==> src/rtl/arbitro_somador_pkg.sv <==
// arbitro_somador_pkg: shared operand width and FSM state encoding for the adder arbiter
package arbitro_somador_pkg;
  localparam int WIDTH = 4;
  typedef enum logic [1:0] {
    ST_IDLE = 2'd0,
    ST_LOAD = 2'd1,
    ST_CALC = 2'd2,
    ST_DONE = 2'd3
  } state_t;
endpackage

==> src/rtl/bin2bcd_5.sv <==
// bin2bcd_5: combinational 5-bit binary (0..30) to BCD; bin_i in, dezena_o/unidade_o out
module bin2bcd_5 (
  input  logic [4:0] bin_i,
  output logic [3:0] dezena_o,
  output logic [3:0] unidade_o
);
  logic [4:0] tens;
  assign dezena_o  = bin_i >= 5'd30 ? 4'd3 : bin_i >= 5'd20 ? 4'd2 : bin_i >= 5'd10 ? 4'd1 : 4'd0;
  assign tens      = bin_i >= 5'd30 ? 5'd30 : bin_i >= 5'd20 ? 5'd20 : bin_i >= 5'd10 ? 5'd10 : 5'd0;
  assign unidade_o = 4'(bin_i - tens);
endmodule

==> src/rtl/somador_4_bits.sv <==
// somador_4_bits: 4-bit ripple-carry adder; ports a_i/b_i/cin_i in, soma_o/cout_o out
module somador_4_bits (
  input  logic [3:0] a_i,
  input  logic [3:0] b_i,
  input  logic       cin_i,
  output logic [3:0] soma_o,
  output logic       cout_o
);
  logic [4:0] c;
  assign c[0] = cin_i;
  for (genvar g = 0; g < 4; g++) begin : g_fa
    assign soma_o[g] = a_i[g] ^ b_i[g] ^ c[g];
    assign c[g+1]    = (a_i[g] & b_i[g]) | (c[g] & (a_i[g] ^ b_i[g]));
  end
  assign cout_o = c[4];
endmodule

==> src/rtl/arbitro_somador.sv <==
// arbitro_somador: round-robin arbiter sharing one 4-bit adder among NREQ requesters.
// Ports: clk_i, rst_ni (sync, active-low); req_i, op_a_i, op_b_i (requester i owns
// bits [i*WIDTH +: WIDTH]); grant_o, ack_o, busy_o; result_o, result_id_o, dezena_o, unidade_o.
module arbitro_somador
  import arbitro_somador_pkg::*;
#(
  parameter int NREQ = 2,
  parameter int IDW  = 1
) (
  input  logic                  clk_i,
  input  logic                  rst_ni,
  input  logic [NREQ-1:0]       req_i,
  input  logic [NREQ*WIDTH-1:0] op_a_i,
  input  logic [NREQ*WIDTH-1:0] op_b_i,
  output logic [NREQ-1:0]       grant_o,
  output logic [NREQ-1:0]       ack_o,
  output logic                  busy_o,
  output logic [WIDTH:0]        result_o,
  output logic [IDW-1:0]        result_id_o,
  output logic [3:0]            dezena_o,
  output logic [3:0]            unidade_o
);
  localparam logic [IDW:0] N = (IDW+1)'(NREQ);
  state_t           state_q, state_d;
  logic [IDW-1:0]   ptr_q, ptr_d, win_q, win_d, pick, id_q, id_d;
  logic [WIDTH-1:0] opa_q, opa_d, opb_q, opb_d, soma;
  logic [WIDTH:0]   res_q, res_d;
  logic [3:0]       dez_q, dez_d, uni_q, uni_d, dez, uni;
  logic [IDW:0]     s;
  logic             any, cout;
  somador_4_bits u_soma (.a_i(opa_q), .b_i(opb_q), .cin_i(1'b0), .soma_o(soma), .cout_o(cout));
  bin2bcd_5 u_bcd (.bin_i({cout, soma}), .dezena_o(dez), .unidade_o(uni));
  // Scan from the farthest offset down so the lowest offset from ptr is the last (winning) hit.
  always_comb begin
    pick = '0;
    any  = 1'b0;
    s    = '0;
    for (int k = NREQ - 1; k >= 0; k--) begin
      s = {1'b0, ptr_q} + (IDW+1)'(k);
      s = s >= N ? s - N : s;
      if (req_i[IDW'(s)]) begin
        pick = IDW'(s);
        any  = 1'b1;
      end
    end
  end
  always_comb begin
    state_d = state_q;
    ptr_d   = ptr_q;
    win_d   = win_q;
    opa_d   = opa_q;
    opb_d   = opb_q;
    res_d   = res_q;
    id_d    = id_q;
    dez_d   = dez_q;
    uni_d   = uni_q;
    case (state_q)
      ST_IDLE: begin
        state_d = any ? ST_LOAD : ST_IDLE;
        win_d   = any ? pick : win_q;
      end
      ST_LOAD: begin
        state_d = ST_CALC;
        for (int i = 0; i < NREQ; i++) begin
          if (win_q == IDW'(i)) begin
            opa_d = op_a_i[i*WIDTH +: WIDTH];
            opb_d = op_b_i[i*WIDTH +: WIDTH];
          end
        end
      end
      ST_CALC: begin
        state_d = ST_DONE;
        res_d   = {cout, soma};
        id_d    = win_q;
        dez_d   = dez;
        uni_d   = uni;
      end
      default: begin
        state_d = ST_IDLE;
        ptr_d   = win_q == IDW'(NREQ - 1) ? '0 : win_q + 1'b1;
      end
    endcase
  end
  always_ff @(posedge clk_i) begin
    if (!rst_ni) begin
      state_q <= ST_IDLE;
      ptr_q   <= '0;
      win_q   <= '0;
      opa_q   <= '0;
      opb_q   <= '0;
      res_q   <= '0;
      id_q    <= '0;
      dez_q   <= '0;
      uni_q   <= '0;
    end else begin
      state_q <= state_d;
      ptr_q   <= ptr_d;
      win_q   <= win_d;
      opa_q   <= opa_d;
      opb_q   <= opb_d;
      res_q   <= res_d;
      id_q    <= id_d;
      dez_q   <= dez_d;
      uni_q   <= uni_d;
    end
  end
  assign busy_o      = state_q != ST_IDLE;
  assign grant_o     = busy_o ? NREQ'(1) << win_q : '0;
  assign ack_o       = state_q == ST_DONE ? grant_o : '0;
  assign result_o    = res_q;
  assign result_id_o = id_q;
  assign dezena_o    = dez_q;
  assign unidade_o   = uni_q;
endmodule

==> config.mk <==
export PLATFORM = asap7
export DESIGN_NAME = arbitro_somador
export DESIGN_NICKNAME = d
export VERILOG_FILES = /design/src/rtl/arbitro_somador_pkg.sv /design/src/rtl/bin2bcd_5.sv /design/src/rtl/somador_4_bits.sv /design/src/rtl/arbitro_somador.sv
export SDC_FILE = /design/constraint.sdc
export NUM_CORES = 1
export LEC_CHECK = 0
export BUFFER_PORTS_ARGS = -buffer_cell BUFx2_ASAP7_75t_R
export CORE_ASPECT_RATIO = 1.4
export CORE_MARGIN = 1
export CORE_UTILIZATION = 31
export CORNER = TC
export CTS_BUF_LIST = BUFx4_ASAP7_75t_R
export DETAILED_ROUTE_END_ITERATION = 6
export SLEW_MARGIN = 10
export SYNTH_ARGS = -nofsm -noshare
export SYNTH_HDL_FRONTEND = slang
export SYNTH_SLANG_ARGS = --single-unit
==> constraint.sdc <==
# times in ps, capacitances in fF
create_clock -name clk_i -period 1020 [get_ports clk_i]
set_input_delay 0 -clock clk_i [delete_from_list [all_inputs] [get_ports clk_i]]
set_output_delay 0 -clock clk_i [all_outputs]
set_load 2 [all_outputs]
==> results.txt, run 1 <==
* Run status: completed
* Largest fanout on the critical path: 9
* DIE WIDTH: 8.61 um
- After layout, the design draws a total of 0.0000695 W.
- Total routed wirelength: 356 um
- In this run the critical register-to-register path is launched from opb_q[0]$_SDFFE_PN0P_.
* Final setup fails: 0
* GPL Wtd Cong: 0.496
- Number of clock sinks: 23
- Of the total synthesized cell area, the portion taken by AND, OR, NAND and NOR gates is 0.206.
* Number of cells produced by synthesis: 157
* Die outline height: 11.2 um
* Number of global-route vias before repair: 1,443
- The first routing iteration left 55 violations.
* Post-route clock period utilization: 0.449
* Endpoint arrival time on the critical path: 497 ps
* Cell with the biggest individual delay on the critical path: FAx1
- Number of placed instances with taps included: 250
- The initial utilization of the core area, before any placement, comes to 0.325.
- Maximum VDD drop: 0.504 mV
- Clk buf depth: 2
- 39 I/O pins were placed.
- On the worst path, the slowest cell contributes a delay of 136 ps.
* Largest cells by area after synthesis: DFFHQNx1 (35%), OA211x2 (11%), AO21x1 (7.9%)
- Clock tree synthesis inserted a total of 3 buffers.
- After synthesis, the largest family of logic cells by area is compound AO/OA/AOI/OAI gates.
- Post-route DRC: 0
- The mapped netlist covers 18.9 sq um.
- Using the TritonRoute via totals, the vias-per-cell ratio works out to 5.44.
- The final layout contains 225 nets.
* Number of pins exceeding their max-slew limit in the final report: 0
- Port-buffer cells: 36
* Share of the synthesized area in compound gates (AO/OA/AOI/OAI): 0.294
- Die footprint: 96.8 sq um
- Counting flops with an async set or reset pin after synthesis yields a share of 0.
- Power density over the cells: 2890 nW/um^2
* Worst hold path startpoint: rst_ni
* Area share of xor/xnor cells in the synthesized design: 0.00847
* Max-capacitance violation count: 0
- Of the total synthesized cell area, the portion taken by full adders, half adders and majority gates is 0.0323.
* Standard cell core area: 58.2 sq um
- Nature of the critical path endpoint: flip-flop
- Required time of the worst setup path: 1059 ps
- The cell that appears most often on the critical path is FAx1.
* Global route total overflow: 0
- TritonCTS clock tree: done
- Portion of synthesized cell area occupied by the leading cell type: 0.354
* Clock transition at path regs: 25 ps
* Pre-Repair DR Iteration Count: 2
- The total count of hold-check failures in the final report was 0.
* DRT antenna net count: 0
- Relative slew slack: 0.507
- After synthesis, the mean cell area works out to 0.121 sq um.
- Setup crit start: opb_q[0]$_SDFFE_PN0P_
- Leakage power of the design: 19.7 nW
- Yosys top cell by area: DFFHQNx1
- Filler instances: 345
* Critical path type: flip-flop to flip-flop
- Number of rows in the core area: 33
- Sequential area share after synthesis: 0.354
* Crit start category: flip-flop
- The cell sitting at the root of the clock tree is a BUFx4.
- Type of the tightest min-delay check: primary input to flip-flop
- Family with the most delay on the worst path: adder cells
- Crit path buffers/inverters: 1
* Finished Core Util: 0.414
- The critical path goes through NOR2x1 -> FAx1 -> FAx1 -> FAx1 -> INVx1 -> OR4x1 -> AO32x1 -> AOI221x1.
- Detailed-placement wirelength estimate: 275 um
- Number of unique standard cell types used by synthesis: 26
* Slew at the pin closest to its max-slew limit: 158 ps
* Synthesis Warnings: 1
- Across the routed clock network, the largest skew measured is 2.47 ps.
- Insertion delay of the later-clocked pin in the worst-skew pair: 53 ps
- Once layout is complete, the cells apart from fillers number 267.
- 0 antenna diodes ended up in the layout.
- Dominant synthesized flop cell: DFFHQNx1
* First-pass GRT wire length: 592 um
* Flops & latches, synth: 23
* Worst Hold Slack: 7.10 ps
* Avg WL per Cell: 1.33 um
- The final route contains 1,453 vias.
- Fraction of layout cells with a size suffix above 1: 0.463
- RSZ-0062 raised after global routing: no
- Across every metal layer, demand over resource in global routing totals 0.0462.
* Area Overhead vs Synth: 27.2%
* H-tree lvl count: 1
- Post-route setup TNS: 0 ps
- Maximum clock rate: 2180 MHz
- Minimum clock period after layout: 458 ps
- Entering global routing, the biggest net connects 20 pins.
[where the power goes]
| part | internal [W] | total, W | switching, W |
|---|---|---|---|
| Clock | 0.00000709 | 0.0000151 | 0.00000798 |
| Combinational | 0.0000111 | 0.0000222 | 0.0000110 |
| Sequential | 0.0000300 | 0.0000323 | 0.00000232 |
[what timing repair did]
action,in CTS,in global routing
gates resized for setup,0,0
hold endpoints to repair,11,0
hold buffers,13,0
setup buffers,0,0
[registers in the layout, summed over array words and instances, names as in the netlist]
register     flops
dezena_o         2
opa_q            4
opb_q            4
ptr_q            1
result_id_o      1
result_o         5
state_q          2
unidade_o        3
win_q            1
[area by class of cell]
class,instances,area [sq um],area share
Multi-Input combinational cell,97,10.2,0.425
Tap cell,66,1.92,0.0799
Inverter,26,1.15,0.0478
Timing Repair Buffer,49,3.57,0.148
Sequential cell,23,6.71,0.278
Clock buffer,4,0.408,0.0169
Tie cell,2,0.0875,0.00363
[worst min-delay path: cells and delay by family]
kind,cells,cell delay (ps)
buffers and inverters,2,46
AO/OA/AOI/OAI,1,26
[cells by family (layout without fill, tap and decap cells)]
family / Yosys count / count (layout)
AO/OA/AOI/OAI: 50 / 50
AND/OR/NAND/NOR: 43 / 43
buffers and inverters: 36 / 79
flip-flops: 23 / 23
adder cells (fa/ha/maj): 3 / 3
other: 1 / 2
XOR/XNOR: 1 / 1
[cell usage in the layout, fill, tap and decap left out]
| cell type | netlist | final |
|---|---|---|
| OR3x1 | 8 | 8 |
| NOR2x1 | 3 | 3 |
| FAx1 | 3 | 3 |
| AND2x2 | 13 | 13 |
| AO32x1 | 2 | 2 |
| AOI221x1 | 2 | 2 |
| NAND3x1 | 1 | 1 |
| AOI211x1 | 2 | 2 |
| AOI21x1 | 2 | 2 |
| OR2x2 | 1 | 1 |
| NAND2x1 | 11 | 11 |
| AO21x2 | 1 | 1 |
| XOR2x2 | 1 | 1 |
| OR4x1 | 3 | 3 |
| AND4x1 | 1 | 1 |
| BUFx4 | 0 | 4 |
| AO221x1 | 1 | 1 |
| OA21x2 | 5 | 5 |
| DFFHQNx1 | 23 | 23 |
| AO21x1 | 17 | 17 |
| INVx1 | 25 | 25 |
| BUFx2 | 9 | 49 |
| INVx2 | 1 | 1 |
| TIELOx1 | 1 | 2 |
| AND3x1 | 2 | 2 |
| OA211x2 | 18 | 18 |
[worst paths after layout]
path / slack (ps) / cells past startpoint / endpoint
worst max-delay path: 562 / 8 / unidade_o[3]$_SDFFE_PN0P_
worst min-delay path: 7 / 3 / dezena_o[1]$_SDFFE_PN0P_
worst max register to register: 562 / 8 / unidade_o[3]$_SDFFE_PN0P_
worst min register to register: 59 / 1 / result_o[1]$_SDFFE_PN0P_
[synthesized netlist by cell type, drive strengths merged (3+ instances only)]
cell type and count:
BUF 10, INV 26, NOR2 3, FA 3, NAND2 11, OR4 3
OR3 8, AND2 13, AO21 18, OA211 18, DFFHQN 23, OA21 5
[layer usage]
| layer | share of wire | wire length [um] | track usage | up-vias |
|---|---|---|---|---|
| M1 | - | - | - | 612 |
| M2 | 0.40 | 141 | 0.0940 | 742 |
| M3 | 0.48 | 171 | 0.0925 | 76 |
| M4 | 0.067 | 24 | 0.0175 | 23 |
| M5 | 0.053 | 19 | 0.0215 | 0 |
| M6 | 0 | 0 | 0 | 0 |
| M7 | 0 | 0 | 0 | - |
[per-stage QoR]
step           cell area, sq um  setup WS [ps]
2_1_floorplan              19.0            625
3_3_place_gp               22.7            580
3_5_place_dp               22.7            569
6_report                   24.1            562
4_1_cts                    24.1            566
5_1_grt                    24.1            539
Note: power is estimated with default switching activity, not from simulation.
==> run 2, diff against run 1 <==
--- a/config.mk
+++ b/config.mk
@@ -5,6 +5,7 @@
 export SDC_FILE = /design/constraint.sdc
 export NUM_CORES = 1
 export LEC_CHECK = 0
+export ABC_AREA = 1
 export BUFFER_PORTS_ARGS = -buffer_cell BUFx2_ASAP7_75t_R
 export CORE_ASPECT_RATIO = 1.4
 export CORE_MARGIN = 1
==> constraint.sdc (replaced) <==
# times in ps, capacitances in fF
create_clock -name clk_i -period 410 [get_ports clk_i]
set_input_delay 0 -clock clk_i [delete_from_list [all_inputs] [get_ports clk_i]]
set_output_delay 0 -clock clk_i [all_outputs]
set_load 2 [all_outputs]
==> results.txt, run 2 <==
- Of the synthesized area, sequential elements account for 0.356.
- Slew at the pin closest to its max-slew limit: 157 ps
* Fraction of layout cells with a size suffix above 1: 0.493
* Global route total overflow: 0
- Before antenna repair, the detailed router went through 3 iterations.
* Leakage power of the design: 21.4 nW
- DIE WIDTH: 8.59 um
* Commonest cells after routing, fill and taps aside: BUFx2 (47), INVx1 (26), DFFHQNx1 (23), AO21x1 (20), OA21x2 (18)
- 0 antenna diodes ended up in the layout.
- The largest single stage delay on the critical path is 71 ps.
- The endpoint identified for the worst register-to-register timing path is unidade_o[2]$_SDFFE_PN0P_.
- For flop-to-flop paths, the worst setup slack is 20 ps.
- Power density over the cells: 9580 nW/um^2
* Share of synthesized registers carrying an async set or reset: 0
- The cell that appears most often on the critical path is FAx1.
* Vias: 1,392
- Ranked by instance count, the synthesized netlist is headed by INVx1 (26), DFFHQNx1 (23), AO21x1 (20), OA21x2 (18), OA211x2 (11).
* Clk buf depth: 2
* Synthesis Warnings: 1
- Buffers placed on the I/O ports in this run total 36.
- Across all hold checks on the routed design, the worst slack comes to 4.19 ps.
- The signal on the critical path passes through NOR2x1 -> FAx1 -> FAx1 -> FAx1 -> BUFx3 -> INVx4 -> OAI21x1 -> NAND2x1 -> OAI21x1 -> NOR2x1 -> XNOR2x1 -> OA21x2.
* Layout net count: 231
- Final setup fails: 0
- Worst hold path startpoint: req_i[0]
* Filler instances: 310
- Together, buffers and inverters on the worst path number 2.
- Post-CTS sizing: 0
- The number of global-route vias before repair is 1,451.
* Post-route clock period utilization: 0.952
- After synthesis, the mean cell area works out to 0.120 sq um.
- The worst setup path is launched from a flip-flop.
* Detailed-placement wirelength estimate: 267 um
- Standard cell core area: 58.2 sq um
* Area taken by flip-flops and latches: 6.71 sq um
- Relative slew slack: 0.508
* DRT antenna net count: 0
- Source of the worst register-to-register timing path: opa_q[0]$_SDFFE_PN0P_
* Hold violation total from the final report: 0
- Average via count per standard cell: 5.10
- CTS Root Cell: BUFx4
* Max-capacitance violation count: 0
- The worst setup path is of the flip-flop to flip-flop kind.
* Number of cells produced by synthesis: 157
- Portion of synthesized cell area occupied by the leading cell type: 0.356
- Number of clock sinks: 23
- In the final layout, the multi-input gates occupy 9.58 sq um.
- Along the worst path, the maximum fanout reaches 5.
- Die footprint: 96.4 sq um
- The library cell used most frequently in the layout, excluding fill and tap cells, is BUFx2.
* Number of pins exceeding their max-slew limit in the final report: 0
* Number of CTS-inserted buffers: 3
- Dividing the detail-routed wire length by the instance count gives 1.26 um.
* Number of unique standard cell types used by synthesis: 27
* Area Overhead vs Synth: 30.3%
- Maximum VDD drop: 1.97 mV
- At the end of the flow the core is filled with cells to 0.421.
- Largest cells by area after synthesis: DFFHQNx1 (36%), OA21x2 (9.8%), AO21x1 (9.3%)
* Cell with the biggest individual delay on the critical path: FAx1
* First-pass GRT wire length: 587 um
* Non-Filler Instances: 273
- Measured in cells, the most critical reg-to-reg path has a length of 12.
- The initialized floorplan defines 33 standard-cell rows.
- For this run, design rule violations remaining after detail routing come to 0.
- The flow ran to the end, and the final reports show no timing, DRC or antenna violations.
- Minimum clock period after layout: 390 ps
- Total routed wirelength: 343 um
- Type of the tightest min-delay check: primary input to flip-flop
- Of all cell types, the one taking the most synthesized area is DFFHQNx1.
* Insertion delay of the later-clocked pin in the worst-skew pair: 53 ps
- In the global route stage, overall resource usage came out at 0.0461.
- RSZ-0062 raised after global routing: no
- Static timing analysis puts the maximum clock frequency at 2560 MHz.
- The worst setup path is captured at a flip-flop.
* Largest net degree at the start of global routing: 22
* TritonCTS clock tree: done
- Along the worst hold path, the cell count comes to 4.
* Starting DRC count in detailed routing: 29
* Worst Hold Endpoint: win_q$_SDFFE_PN0P_
- Yosys instantiated no cell more often than INVx1.
- Dominant synthesized flop cell: DFFHQNx1
- Counting flops and latches in the post-synthesis netlist gives 23.
- After clock tree synthesis, the clock-pin slew on the worst setup and hold paths is 24 ps.
- Initial standard-cell utilization of the core: 0.324
- Die outline height: 11.2 um
* Required time of the worst setup path: 453 ps
* H-tree lvl count: 1
* Mapped Area: 18.8 sq um
* Endpoint arrival time on the critical path: 433 ps
* Max FFs per register: 5
- GPL Wtd Cong: 0.496
* Post-route clock skew: 2.68 ps
* I/O pin count: 39
- Including well taps, the total number of placed cells is 254.
- On the critical path the largest part of the delay comes from adder cells.
-- run 2: cell types whose count changed in the layout (fill, tap and decap cells not counted), moves of 4 or more --
cell | previous run | this run
BUFx3 | 0 | 8
OA21x2 | 5 | 18
AND2x2 | 13 | 2
NOR2x1 | 3 | 8
OA211x2 | 18 | 11
OR3x1 | 8 | 0
INVx4 | 0 | 4
NAND2x1 | 11 | 6
OAI21x1 | 0 | 5
-- run 2: what timing repair did --
| action | CTS | global route |
|---|---|---|
| hold endpoints to repair | 11 | 0 |
| endpoints found under the setup margin | 2 | 2 |
| hold buffers | 11 | 0 |
| setup buffers | 2 | 2 |
| pin swaps | 1 | 2 |
-- run 2: worst max-delay path by stage --
| stage | start | cells after the start | slack (ps) | end |
|---|---|---|---|---|
| 2_1_floorplan | opa_q[0]$_SDFFE_PN0P_ | 11 | -27 | unidade_o[2]$_SDFFE_PN0P_ |
| 6_report | opa_q[0]$_SDFFE_PN0P_ | 12 | 20 | unidade_o[2]$_SDFFE_PN0P_ |
| 5_1_grt | opa_q[0]$_SDFFE_PN0P_ | 12 | 1 | unidade_o[2]$_SDFFE_PN0P_ |
| 3_5_place_dp | opb_q[0]$_SDFFE_PN0P_ | 11 | -16 | unidade_o[2]$_SDFFE_PN0P_ |
| 3_3_place_gp | opa_q[0]$_SDFFE_PN0P_ | 11 | -8 | unidade_o[2]$_SDFFE_PN0P_ |
| 4_1_cts | opa_q[0]$_SDFFE_PN0P_ | 12 | 4 | unidade_o[2]$_SDFFE_PN0P_ |
-- run 2: cell type report --
type | count | share of cell area
Multi-Input combinational cell | 90 | 0.390
Sequential cell | 23 | 0.273
Timing Repair Buffer | 55 | 0.168
Tap cell | 66 | 0.0784
Inverter | 33 | 0.0695
Clock buffer | 4 | 0.0166
Tie cell | 2 | 0.00357
-- run 2: per-stage QoR --
| step | setup TNS (ps) | area [sq um] | setup WS, ps | total power, W |
|---|---|---|---|---|
| after floorplan | -39.9 | 18.9 | -27.4 | 0.000180 |
| after global placement | -8.07 | 23.0 | -8.07 | 0.000195 |
| after detailed placement | -15.8 | 23.0 | -15.8 | 0.000195 |
| after CTS | 0 | 24.4 | 4.31 | 0.000236 |
| after global routing | 0 | 24.5 | 1.40 | 0.000244 |
| final | 0 | 24.5 | 19.7 | 0.000235 |
-- run 2: tightest hold or removal path: cells and delay by family --
kind                   cells  cell delay [ps]
buffers and inverters      2               20
AO/OA/AOI/OAI              2               53
-- run 2: cell families (layout without fill, tap and decap cells) --
kind of cell	Yosys count	count (layout)	share of synthesized area
compound gates	61	61	0.336
xor+xnor	2	2	0.0178
fa+ha+maj	3	3	0.0325
buf+inv	43	92	0.133
flops	23	23	0.356
other cells	1	2	0.00232
simple gates	24	24	0.122
-- run 2: per-layer routing --
| layer | wire length, um | GRT usage |
|---|---|---|
| M7 | 0 | 0 |
| M6 | 0 | 0 |
| M5 | 20 | 0.0260 |
| M4 | 27 | 0.0163 |
| M3 | 165 | 0.0938 |
| M2 | 130 | 0.0894 |
-- run 2: where the power goes --
group	total, W	internal (W)	leakage [nW]	switching, W
combinational	0.000108	0.0000508	15.8	0.0000577
sequential	0.0000887	0.0000820	5.15	0.00000673
clock	0.0000378	0.0000176	0.477	0.0000202
total	0.000235	0.000150	21.4	0.0000846
